### src/rtl/pcie_tx_arbiter.sv
// pcie_tx_arbiter: two-source TLP arbiter for a PCIe core TX local-link port.
// Source 0 (completer) and source 1 (posted writer) are granted whole TLPs with
// alternating priority. The granted source is passed straight through to the core,
// so the only state kept here is the grant, a beat counter and the status counters.
module pcie_tx_arbiter #(
    parameter int unsigned MAX_BEATS = 32
) (
    input  logic        clk,
    input  logic        reset,
    // source 0: completer
    input  logic [63:0] s0_data,
    input  logic        s0_sof,
    input  logic        s0_eof,
    input  logic        s0_half,
    input  logic        s0_valid,
    output logic        s0_ready,
    // source 1: posted writer
    input  logic [63:0] s1_data,
    input  logic        s1_sof,
    input  logic        s1_eof,
    input  logic        s1_half,
    input  logic        s1_valid,
    output logic        s1_ready,
    // core TX local-link (active-low controls)
    output logic [63:0] trn_td,
    output logic [7:0]  trn_trem_n,
    output logic        trn_tsof_n,
    output logic        trn_teof_n,
    output logic        trn_tsrc_rdy_n,
    output logic        trn_tsrc_dsc_n,
    input  logic        trn_tdst_rdy_n,
    input  logic [3:0]  trn_tbuf_av,
    // status
    output logic [15:0] pkt_cnt0,
    output logic [15:0] pkt_cnt1,
    output logic        proto_err,
    output logic        busy
);

    // Wide enough to hold MAX_BEATS itself.
    localparam int unsigned BeatW = $clog2(MAX_BEATS + 1);
    localparam logic [BeatW-1:0] LastBeat = BeatW'(MAX_BEATS - 1);

    typedef enum logic [1:0] {
        StIdle,
        StGnt0,
        StGnt1
    } state_e;

    state_e           state_q;
    logic             last_served_q;
    logic [BeatW-1:0] beat_cnt_q;
    logic [15:0]      pkt_cnt0_q;
    logic [15:0]      pkt_cnt1_q;
    logic             proto_err_q;
    logic             dsc_q;

    // Muxed view of the granted source.
    logic [63:0] sel_data;
    logic        sel_sof;
    logic        sel_eof;
    logic        sel_half;
    logic        sel_valid;
    logic        granted;

    // Arbitration helpers, only meaningful in StIdle.
    logic cand0;
    logic cand1;
    logic pick1;
    logic stray;
    logic accept;

    // Select the granted source; nothing is selected while idle.
    always_comb begin
        sel_data  = 64'h0;
        sel_sof   = 1'b0;
        sel_eof   = 1'b0;
        sel_half  = 1'b0;
        sel_valid = 1'b0;
        case (state_q)
            StGnt0: begin
                sel_data  = s0_data;
                sel_sof   = s0_sof;
                sel_eof   = s0_eof;
                sel_half  = s0_half;
                sel_valid = s0_valid;
            end
            StGnt1: begin
                sel_data  = s1_data;
                sel_sof   = s1_sof;
                sel_eof   = s1_eof;
                sel_half  = s1_half;
                sel_valid = s1_valid;
            end
            default: ;
        endcase
    end

    // Local-link pass-through and per-source ready.
    always_comb begin
        granted        = (state_q != StIdle);
        trn_td         = sel_data;
        trn_tsof_n     = ~sel_sof;
        trn_teof_n     = ~sel_eof;
        trn_tsrc_rdy_n = ~sel_valid;
        // Only the upper DW is valid on a half-width eof beat.
        trn_trem_n     = (sel_eof && sel_half) ? 8'h0F : 8'h00;
        trn_tsrc_dsc_n = ~dsc_q;
        s0_ready       = (state_q == StGnt0) && !trn_tdst_rdy_n;
        s1_ready       = (state_q == StGnt1) && !trn_tdst_rdy_n;
        accept         = granted && sel_valid && !trn_tdst_rdy_n;
        busy           = granted;
        pkt_cnt0       = pkt_cnt0_q;
        pkt_cnt1       = pkt_cnt1_q;
        proto_err      = proto_err_q;
    end

    // Candidate selection: a source competes only when presenting a valid sof beat.
    always_comb begin
        cand0 = s0_valid && s0_sof;
        cand1 = s1_valid && s1_sof;
        // On a tie the source not served last wins.
        pick1 = cand1 && (!cand0 || !last_served_q);
        stray = (s0_valid && !s0_sof) || (s1_valid && !s1_sof);
    end

    // Grant FSM, beat counter, packet counters and sticky error.
    always_ff @(posedge clk) begin
        if (reset) begin
            state_q       <= StIdle;
            last_served_q <= 1'b1;
            beat_cnt_q    <= '0;
            pkt_cnt0_q    <= 16'h0;
            pkt_cnt1_q    <= 16'h0;
            proto_err_q   <= 1'b0;
            dsc_q         <= 1'b0;
        end else begin
            dsc_q <= 1'b0;
            case (state_q)
                StIdle: begin
                    // A mid-packet beat with no grant is left unconsumed and flagged.
                    if (stray) begin
                        proto_err_q <= 1'b1;
                    end
                    // Buffer availability gates only the grant decision.
                    if ((cand0 || cand1) && (trn_tbuf_av != 4'h0)) begin
                        state_q    <= pick1 ? StGnt1 : StGnt0;
                        beat_cnt_q <= '0;
                    end
                end
                StGnt0, StGnt1: begin
                    if (accept) begin
                        beat_cnt_q <= beat_cnt_q + 1'b1;
                        // A second sof inside a packet is forwarded but flagged.
                        if (sel_sof && (beat_cnt_q != '0)) begin
                            proto_err_q <= 1'b1;
                        end
                        if (sel_eof) begin
                            state_q       <= StIdle;
                            last_served_q <= (state_q == StGnt1);
                            if (state_q == StGnt0) begin
                                pkt_cnt0_q <= pkt_cnt0_q + 16'h1;
                            end else begin
                                pkt_cnt1_q <= pkt_cnt1_q + 16'h1;
                            end
                        end else if (beat_cnt_q == LastBeat) begin
                            // Runaway packet: discard toward the core and drop the grant.
                            proto_err_q <= 1'b1;
                            dsc_q       <= 1'b1;
                            state_q     <= StIdle;
                        end
                    end
                end
                default: state_q <= StIdle;
            endcase
        end
    end

endmodule

### config.mk
export PLATFORM = asap7
export DESIGN_NAME = pcie_tx_arbiter
export DESIGN_NICKNAME = d
export VERILOG_FILES = /design/src/rtl/pcie_tx_arbiter.sv
export SDC_FILE = /design/constraint.sdc
export NUM_CORES = 1
export LEC_CHECK = 0
export BUFFER_PORTS_ARGS = -buffer_cell BUFx2_ASAP7_75t_R
export CORE_ASPECT_RATIO = 0.75
export CORE_UTILIZATION = 30
export CORNER = WC
export CTS_CLUSTER_DIAMETER = 8
export DETAILED_ROUTE_END_ITERATION = 10
export SYNTH_ARGS = -nofsm -noshare
export SYNTH_HDL_FRONTEND = slang
export SYNTH_SLANG_ARGS = --single-unit
### constraint.sdc
# times in ps, capacitances in fF
create_clock -name clk -period 610 [get_ports clk]
set_input_delay 122 -clock clk [delete_from_list [all_inputs] [get_ports clk]]
set_output_delay 122 -clock clk [all_outputs]
set_load 1 [all_outputs]
Word-level counts from Yosys, hierarchy flattened
Index checks and enable logic that the tools add are counted.

Bits of input ports: 143. Word-level logic and storage cells: 79. Output and inout bits: 112. Flip-flop bits (word level): 43.

Equal/unequal tests: 7. Reductions and logical operators: 33. Add/sub/neg operators: 3. Bitwise logic cells: 7. Mux-type cells: 22.

Operators with widths (number): $pmux 64 s2 (1); $add 16x1->16 const B (2); $logic_and 1x1->1 (12); $mux 6 (2); $pmux 6 s2 (1); $reduce_and 3->1 (4); $mux 2 (5); $pmux 1 s2 (5); $reduce_and 4->1 (2); $not 1->1 (7); $add 6x1->6 const B (1); $eq 6x5->1 const B (1); $mux 1 (6); $ne 2x2->1 const B (3); $reduce_bool 6->1 (1); $logic_not 1->1 (5); $mux 4 (1); $pmux 2 s2 (1); $reduce_bool 2->1 (2); $reduce_bool 4->1 (1); $reduce_or 4->1 (1); $logic_or 1x1->1 (3); $ne 3x3->1 const B (1); $eq 2x1->1 const B (1); other kinds (3) (3).

Depth between registers and ports, before layout
Gate-level depths: netlist (run 1).

Depth in word-level cells: 8. Mapped depth: 8. Depth with buffers taken out: 6.

Worst setup path after synthesis (run 1)
OpenSTA, ideal clock, no wires.

Path kind: input to register. From: input s0_valid. To: register pkt_cnt0_q[11], in the netlist pkt_cnt0[11]. Path buffers: 2. Arrival: 447.8 ps. Data required time: 580.1 ps. Slack: 132.3 ps. Stages: 7. Setup time: 29.9 ps. Path through: BUFx2 > NAND2x1 > OR5x1 > BUFx6f > OR4x1 > OR3x1 > AOI21x1.

Cells in the longest elaborated chain, start to end: 4.

RTL lines: from (decl) (line 15) `input logic s0_valid,`; $pmux 1 s2 (line 80) `case (state_q)`; $logic_and 1x1->1 (2 in a row) (line 111) `accept = granted && sel_valid && !trn_tdst_rdy_n;`; $reduce_and 4->1 (no source line); to (signal assigned) (line 162) `pkt_cnt0_q <= pkt_cnt0_q + 16'h1;`; to (decl) (line 53) `logic [15:0] pkt_cnt0_q;`.

No other way between the ends. A chain may end at the register's enable or synchronous reset.

Worst setup path in the final report (run 1)
From: register state_q[0]. To: output trn_trem_n[1].

Cells in the longest elaborated chain, start to end: 4. Elaborated cells on any way between the ends: 6. Those cells by class: 2 x eq/ne; 3 x mux; 1 x reduce/logical.

RTL lines: from (decl) (line 50) `state_e state_q;`; from (signal assigned) (line 130) `state_q <= StIdle;`; from (signal assigned) (line 147) `state_q <= pick1 ? StGnt1 : StGnt0;`; from (signal assigned) (line 159) `state_q <= StIdle;`; $eq 2x2->1 or $eq 2x1->1 (tied branches) (line 80); $pmux 1 s2 (line 80); $logic_and 1x1->1 * (line 107) `trn_trem_n = (sel_eof && sel_half) ? 8'h0F : 8'h00;`; $mux 4 * (line 107); to (decl) (line 26) `output logic [7:0] trn_trem_n,`.

Mark *: on every way between the ends. The rest lies on a longest branch, timed or not.

==> results of run 1 <==
cells in the mapped netlist:
cell / count / area share, %
OA222x2: 1 / 0.40
BUFx2: 37 / 6.1
OR3x1: 14 / 2.8
AO22x1: 67 / 20
OA31x2: 1 / 0.50
INVx2: 1 / 0.13
OA21x2: 1 / 0.23
OAI22x1: 1 / 0.33
OA211x2: 10 / 2.6
OAI21x1: 12 / 3.2
OR5x2: 3 / 0.89
AND4x1: 2 / 0.46
OR2x4: 2 / 0.53
AO32x1: 2 / 0.53
XNOR2x2: 7 / 2.5
AOI21x1: 2 / 0.53
AOI211x1: 1 / 0.40
AND2x2: 13 / 2.6
BUFx3: 1 / 0.20
NAND2x1: 21 / 4.2
AND5x1: 1 / 0.26
OR5x1: 7 / 1.9
BUFx6f: 2 / 0.66
AND4x2: 1 / 0.26
OR2x2: 8 / 1.6
AO221x1: 1 / 0.33
DFFHQNx1: 43 / 28
AOI22x1: 2 / 0.66
TIELOx1: 1 / 0.099
XNOR2x1: 1 / 0.40
AO21x1: 7 / 1.4
OR4x1: 10 / 2.3
INVx1: 47 / 4.7
OR4x2: 5 / 1.3
NOR2x1: 7 / 1.4
AND3x1: 26 / 5.2
critical path, delay by kind of cell (launching register included):
kind / cells / cell delay (ps)
simple gates: 2 / 83
buf+inv: 3 / 125
flops: 1 / 110
compound gates: 1 / 47
final cells by class:
cell class,count,share of cell area (%)
Clock buffer,8,2.49
Multi-Input combinational cell,236,41.1
Tap cell,76,3.47
Inverter,48,3.31
Timing Repair Buffer,258,29.6
Tie cell,4,0.274
Sequential cell,43,19.7
per-layer routing:
layer | part of all wire, % | wire length [um]
M2 | 34 | 518
M3 | 37 | 559
M4 | 15 | 221
M5 | 14 | 204
M6 | 0 | 0
M7 | 0 | 0
where the power goes:
part | switching (uW) | internal (uW) | leakage [uW]
Clock | 22.7 | 42.7 | 0.0323
Combinational | 64.2 | 73.2 | 0.740
Sequential | 2.64 | 69.7 | 0.110
Total | 89.5 | 186 | 0.882
stage by stage:
stage                     utilization [%]  std cells  worst slack, ps  hold slack (ps)  power, uW
final                                44.7        673             31.1             80.9        276
after global routing                 44.7        673             9.91             83.7        287
after floorplan                         -        371              132             74.4        158
after CTS                            44.6        672            0.643             81.4        277
after global placement               43.5        664              106             81.4        213
after detailed placement             43.5        664              101             81.5        213
kinds of logic after synthesis:
family | after synthesis | share of synthesized area, %
and+or+nand+nor | 120 | 25.6
AOI/OAI and AO/OA | 108 | 31.1
xor gates and xnor gates | 8 | 2.95
buffers and inverters | 88 | 11.8
other | 1 | 0.0993
DFF | 43 | 28.5
state kept, by name, indices dropped and copies added, names as in the netlist:
name,flops
dsc_q,1
beat_cnt_q,6
pkt_cnt1,16
state_q,2
last_served_q,1
pkt_cnt0,16
proto_err,1
worst paths after layout:
path	start	endpoint	slack, ps	cells after the start
hold reg to reg	proto_err	proto_err	81	1
setup / recovery	state_q[0]	trn_trem_n[1]	31	6
hold / removal	proto_err	proto_err	81	1
setup reg to reg	state_q[0]	pkt_cnt0[11]	94	6
what timing repair did:
action	in CTS	in global routing
setup endpoints to repair	0	62
gates resized for setup	0	3
setup buffers	0	1
==> impl_metrics.json, run 1 <==
{
  "status": "completed",
  "finalSetupViolCount": 0,
  "worst-setup-path-type": "reg2out",
  "syn_to_final_growth_pct": 45.0,
  "initial_core_util_pct": 30.8,
  "stdcell_area_um2": 63.8,
  "cp_common_cell": "AND2x2",
  "grt_pass1_vias": 4485,
  "final_common_cell": "BUFx2",
  "avgSynthCellArea_um2": 0.120,
  "core-area_um2": 143,
  "grt_usage_pct": 8.53,
  "holdBufCountCts": 0,
  "timing.setup.tns_ps": 0,
  "cts_buffers": 5,
  "cts_sinks": 43,
  "die_w_um": 16.0,
  "drv_slew": 0,
  "grt_start_max_net_pins": 68,
  "clock_latency_ps": 82,
  "worst_pin_slew_ps": 219,
  "cts_max_level": 2,
  "wl_per_cell_um": 2.23,
  "area.sequential_um2": 12.6,
  "port_buffers": 250,
  "fmax_mhz": 1730,
  "synthCells": 368,
  "die_height_um": 12.5,
  "busiest_layer": "M2",
  "multiInputGateArea_um2": 26.3,
  "worstPathArrival_ps": 457,
  "synthesis.area_um2": 44.0,
  "yosys_warnings": 1,
  "cts_tree": "built",
  "antenna_cells": 0,
  "drc": 0,
  "rsz0062_at_grt": "false",
  "slowest_stage": "DFFHQNx2",
  "post-route-min-period_ps": 579,
  "end_kind": "primary output",
  "nNetsFinal": 739,
  "p_leak_uw": 0.882,
  "slowest_delay_ps": 110,
  "p_per_area_nw_per_um2": 4320,
  "use_m2_pct": 17.6,
  "dp_hpwl_mm": 1.27,
  "dr_total_vias": 4555,
  "ys_seq_area_share_pct": 28.5,
  "io_pins": 255,
  "drive_above_1_share_pct": 53.6,
  "clockRootBuffer": "BUFx4",
  "cap_violations": 0,
  "rows": 38,
  "fin_skew_ps": 4.66,
  "hold_viol": 0,
  "grt-ovfl-total": 0,
  "dr.pass1.iters": 3,
  "postRouteAntennaNets": 0,
  "placed_area_um2": 62.1,
  "crit_chain": "INVx1 -> AND2x2 -> BUFx6f -> AO22x1 -> AND2x2 -> BUFx2",
  "worst_setup_path_start_kind": "flip-flop",
  "layout.cells.most_common_list": "BUFx2 (254), AO22x1 (67), INVx1 (47)",
  "grtUsagem3_pct": 13.9,
  "ir_worst_vdd_v": 0.00138,
  "grt_pass1_wl_mm": 2.21,
  "clock_tree.buffer_depth": 2,
  "crit_required_ps": 488,
  "grt_util_m4_pct": 6.27,
  "finalWirelength_mm": 1.50,
  "fin_crit_sh_pct": 94.9,
  "path_max_fanout": 67,
  "n_fill_cell": 790,
  "hp-class": "reg2reg",
  "synth.distinct_cells": 36,
  "drt_iter0_markers": 111,
  "viasPerCell": 6.77,
  "dieArea_um2": 200,
  "maxSlewHeadroom_pct": 31.4,
  "synth-seq-cells": 43,
  "place_congestion": 0.565,
  "clkTransAtPathRegs_ps": 41
}
Power figures use the tool's default switching activity.
==> run 2: changes to the inputs <==
--- a/config.mk
+++ b/config.mk
@@ -7,6 +7,7 @@
 export LEC_CHECK = 0
 export BUFFER_PORTS_ARGS = -buffer_cell BUFx2_ASAP7_75t_R
 export CORE_ASPECT_RATIO = 0.75
+export CORE_MARGIN = 1
 export CORE_UTILIZATION = 30
 export CORNER = WC
 export CTS_CLUSTER_DIAMETER = 8
==> constraint.sdc (replaced) <==
# times in ps, capacitances in fF
create_clock -name clk -period 645 [get_ports clk]
set_input_delay 129 -clock clk [delete_from_list [all_inputs] [get_ports clk]]
set_output_delay 129 -clock clk [all_outputs]
set_load 1 [all_outputs]
==> run 2 against run 1 <==
Register-to-register slack better by 55 ps. Clock skew is 0.80 ps higher. Combinational power is 5% lower. Worst hold slack better by 2.0 ps.
==> impl_metrics.json, run 2 (same netlist as run 1, synthesis figures left out) <==
{
  "nNetsFinal": 737,
  "cts_max_level": 2,
  "crit_required_ps": 516,
  "clock_latency_ps": 82,
  "wl_per_cell_um": 2.27,
  "worst_pin_slew_ps": 210,
  "final_common_cell": "BUFx2",
  "r2r_slack_ps": 149,
  "endpoint": "trn_td[35]",
  "dieArea_um2": 200,
  "rsz0062_at_grt": "false",
  "crit_chain": "INVx1 -> AND2x2 -> BUFx3 -> AO22x1 -> BUFx2",
  "stdcell_area_um2": 62.9,
  "rows": 38,
  "critPathBufInv": 3,
  "p_per_area_nw_per_um2": 3740,
  "die_w_um": 16.0,
  "post-route-min-period_ps": 622,
  "slowest_delay_ps": 124,
  "cap_violations": 0,
  "cp.depth": 5,
  "r2r_cells": 6,
  "port_buffers": 250,
  "clkTransAtPathRegs_ps": 37,
  "syn_to_final_growth_pct": 42.8,
  "io_pins": 255,
  "dr.pass1.iters": 3,
  "place_congestion": 0.574,
  "clockRootBuffer": "BUFx4",
  "dp_hpwl_mm": 1.28,
  "grt_start_max_net_pins": 46,
  "antenna_cells": 0,
  "worst-setup-path-type": "reg2out",
  "grt-ovfl-total": 0,
  "holdBufCountCts": 0,
  "clock_tree.buffer_depth": 2,
  "drv_slew": 0,
  "ir_worst_vdd_v": 0.00129,
  "initial_core_util_pct": 30.8,
  "final.setup.worst_slack_ps": 23.3,
  "preCtsSetupSlack_ps": 108,
  "cts_sinks": 43,
  "layout.cells.most_common_list": "BUFx2 (254), AO22x1 (67), INVx1 (47)",
  "die_height_um": 12.5,
  "worstPathArrival_ps": 493,
  "hold_viol": 0,
  "hp-class": "reg2reg",
  "cts_buffers": 5,
  "core-area_um2": 143,
  "status": "completed",
  "dr_total_vias": 4593,
  "postRouteAntennaNets": 0,
  "slowest_stage": "DFFHQNx2",
  "drc": 0,
  "grt_usage_pct": 8.63,
  "grt_pass1_vias": 4508,
  "p_leak_uw": 0.859,
  "fin_skew_ps": 5.46,
  "cts_setup_buffers": 0,
  "finalWirelength_mm": 1.53,
  "fin_crit_sh_pct": 96.4,
  "drive_above_1_share_pct": 53.4,
  "fin_util_pct": 44.0,
  "crit_family": "buffers and inverters",
  "fmax_mhz": 1610,
  "crit_start": "state_q[1]",
  "r2r_end": "pkt_cnt0[11]",
  "worst_setup_path_start_kind": "flip-flop",
  "path_max_fanout": 35,
  "drt_iter0_markers": 154,
  "grt_pass1_wl_mm": 2.23,
  "maxSlewHeadroom_pct": 34.5,
  "r2r_start": "state_q[0]",
  "end_kind": "primary output",
  "cts_tree": "built",
  "placed_area_um2": 62.1,
  "viasPerCell": 6.85,
  "finalSetupViolCount": 0,
  "timing.setup.tns_ps": 0
}
-- run 2: metrics by stage --
step | cells | power, uW | hold WS, ps
2_1_floorplan | 371 | 149 | 74.4
3_3_place_gp | 663 | 202 | 82.9
3_5_place_dp | 663 | 202 | 81.9
4_1_cts | 671 | 237 | 81.9
5_1_grt | 671 | 247 | 87.2
6_report | 671 | 235 | 82.9
-- run 2: how the worst min path moves through the flow --
stage | start | end | slack (ps) | depth (start not counted)
floorplan | proto_err | proto_err | 74 | 1
finish | proto_err | proto_err | 83 | 1
global placement | proto_err | proto_err | 83 | 1
global route | proto_err | proto_err | 87 | 1
detailed placement | proto_err | proto_err | 82 | 1
CTS | proto_err | proto_err | 82 | 1
-- run 2: metal layers --
metal / routed length, um / vias up / global-route usage, % / part of all wire (%)
M5: 194 / 0 / 4.64 / 13
M3: 580 / 382 / 14.3 / 38
M6: 0 / 0 / 0 / 0
M2: 546 / 2253 / 18.3 / 36
M4: 204 / 190 / 5.59 / 13
M7: 0 / - / 0 / 0
M1: - / 1768 / - / -
-- run 2: area by class of cell --
| type | instances | area, um^2 |
|---|---|---|
| Multi-Input combinational cell | 236 | 26.3 |
| Timing Repair Buffer | 256 | 18.8 |
| Inverter | 48 | 2.11 |
| Tap cell | 76 | 2.22 |
| Tie cell | 4 | 0.175 |
| Clock buffer | 8 | 0.816 |
| Sequential cell | 43 | 12.6 |
| Fill cell | 799 | 80.0 |
-- run 2: what timing repair did --
item,4_1_cts,5_1_grt
hold endpoints to repair,0,0
setup endpoints to repair,0,30
gates resized for setup,0,2
-- run 2: report_power, final --
group	leakage, uW	total, uW	switching [uW]	internal, uW
Clock	0.0130	36.5	19.9	16.5
Sequential	0.110	68.0	2.02	65.9
Combinational	0.736	131	61.2	69.0
==> run 3: changes to the inputs <==
--- a/config.mk
+++ b/config.mk
@@ -6,12 +6,16 @@
 export NUM_CORES = 1
 export LEC_CHECK = 0
 export BUFFER_PORTS_ARGS = -buffer_cell BUFx2_ASAP7_75t_R
+export CELL_PAD_IN_SITES_DETAIL_PLACEMENT = 1
+export CELL_PAD_IN_SITES_GLOBAL_PLACEMENT = 1
 export CORE_ASPECT_RATIO = 0.75
 export CORE_MARGIN = 1
 export CORE_UTILIZATION = 30
 export CORNER = WC
 export CTS_CLUSTER_DIAMETER = 8
+export CTS_CLUSTER_SIZE = 24
 export DETAILED_ROUTE_END_ITERATION = 10
+export PLACE_DENSITY_LB_ADDON = 0.1
 export SYNTH_ARGS = -nofsm -noshare
 export SYNTH_HDL_FRONTEND = slang
 export SYNTH_SLANG_ARGS = --single-unit
==> run 3 against run 2 <==
Final area about the same. Cell count decreased by 0.30%. Combinational power about the same. Flip-flop and latch count unchanged. Total power increased by 0.83%. Via count decreased by 0.74%. Clock power increased by 2%. Wire length increased by 2.0%. Sequential share of layout area about the same. First-iteration DRC count decreased by 47%.
==> impl_metrics.json, run 3 (same netlist as run 1, synthesis figures left out) <==
{
  "status": "completed",
  "path_max_fanout": 43,
  "initial_core_util_pct": 30.8,
  "io_pins": 255,
  "finalSetupViolCount": 0,
  "n_fill_cell": 1048,
  "holdBufCountCts": 0,
  "holdPathStages": 1,
  "preCtsSetupSlack_ps": 110,
  "hold_start": "proto_err",
  "maxSlewHeadroom_pct": 41.6,
  "fin_crit_sh_pct": 94.5,
  "grt-ovfl-total": 0,
  "die_height_um": 12.5,
  "ir_worst_vdd_v": 0.000933,
  "grt_usage_pct": 8.90,
  "r2r_cells": 6,
  "drc": 0,
  "dp_hpwl_mm": 1.31,
  "drv_slew": 0,
  "drive_above_1_share_pct": 53.3,
  "fmax_mhz": 1640,
  "postRouteAntennaNets": 0,
  "cts_buffers": 5,
  "p_per_area_nw_per_um2": 3770,
  "cts_max_level": 2,
  "cts_sinks": 43,
  "clkTransAtPathRegs_ps": 37,
  "worst_pin_slew_ps": 187,
  "end_kind": "primary output",
  "rows": 38,
  "grt_start_max_net_pins": 44,
  "worstPathArrival_ps": 481,
  "wl_m4_um": 197,
  "hp-class": "reg2reg",
  "worst-setup-path-type": "reg2out",
  "fin_skew_ps": 5.28,
  "viasPerCell": 6.81,
  "route.m3.wl_um": 613,
  "core-area_um2": 143,
  "layout.cells.most_common_list": "BUFx2 (253), AO22x1 (67), INVx1 (46)",
  "dieArea_um2": 200,
  "r2r_start": "state_q[1]",
  "crit_start": "state_q[0]",
  "final_common_cell": "BUFx2",
  "final.setup.worst_slack_ps": 35.2,
  "post-route-min-period_ps": 610,
  "cts_tree": "built",
  "drt_iter0_markers": 81,
  "dr.pass1.iters": 3,
  "hold_viol": 0,
  "dr_total_vias": 4559,
  "rsz0062_at_grt": "false",
  "wl_per_cell_um": 2.33,
  "grt_pass1_wl_mm": 2.31,
  "port_buffers": 250,
  "clockRootBuffer": "BUFx4",
  "nNetsFinal": 736,
  "syn_to_final_growth_pct": 42.9,
  "worst_setup_path_start_kind": "flip-flop",
  "grt_pass1_vias": 4599,
  "p_leak_uw": 0.863,
  "clock_latency_ps": 81,
  "place_congestion": 0.617,
  "die_w_um": 16.0,
  "finalWirelength_mm": 1.56,
  "m2_length_um": 541,
  "r2r_slack_ps": 131,
  "timing.setup.tns_ps": 0,
  "cap_violations": 0,
  "antenna_cells": 0,
  "clock_tree.buffer_depth": 2,
  "crit_required_ps": 516
}
## run 3: path summary, 6_finish.rpt
path | to
min reg2reg | proto_err
max reg2reg | pkt_cnt0[11]
min | proto_err
max | trn_td[56]
## run 3: metrics by stage
stage | hold slack, ps | total power [uW] | util (%) | std cells | area [um^2]
2_1_floorplan | 74.4 | 149 | - | 371 | 44.2
3_3_place_gp | 77.0 | 202 | 43.4 | 662 | 62.0
3_5_place_dp | 78.6 | 203 | 43.4 | 662 | 62.0
4_1_cts | 78.6 | 239 | 44.0 | 669 | 62.8
5_1_grt | 83.3 | 248 | 44.0 | 669 | 62.9
6_report | 79.0 | 237 | 44.0 | 669 | 62.9
## run 3: per-layer routing
layer  global-route usage (%)  part of all wire (%)
M7                          0                     0
M6                          0                     0
M5                       4.81                    13
M4                       6.01                    13
M3                       15.7                    39
M2                       17.7                    35
## run 3: final cells by class
cell class,count,area (um^2),share of cell area [%]
Clock buffer,7,0.831,1.32
Inverter,48,2.13,3.38
Multi-Input combinational cell,236,26.3,41.8
Sequential cell,43,12.5,19.9
Tap cell,76,2.22,3.52
Tie cell,4,0.175,0.278
Timing Repair Buffer,255,18.7,29.7
## run 3: power by group
part / total [uW] / leakage [uW] / switching [uW] / internal (uW)
Clock: 37.4 / 0.0144 / 19.2 / 18.3
Sequential: 68.5 / 0.109 / 2.55 / 65.9
Combinational: 131 / 0.739 / 61.8 / 68.9
## run 3: worst max-delay path, cell delays in order (launching register included)
cell	delay, ps
DFFHQNx1	104
INVx1	40
AND2x2	84
BUFx4f	81
AO22x1	48
BUFx2	31
## run 3: what timing repair did
| item | 4_1_cts | 5_1_grt |
|---|---|---|
| setup buffers | 0 | 0 |
| resized for setup | 0 | 3 |
| endpoints found under the setup margin | 0 | 37 |
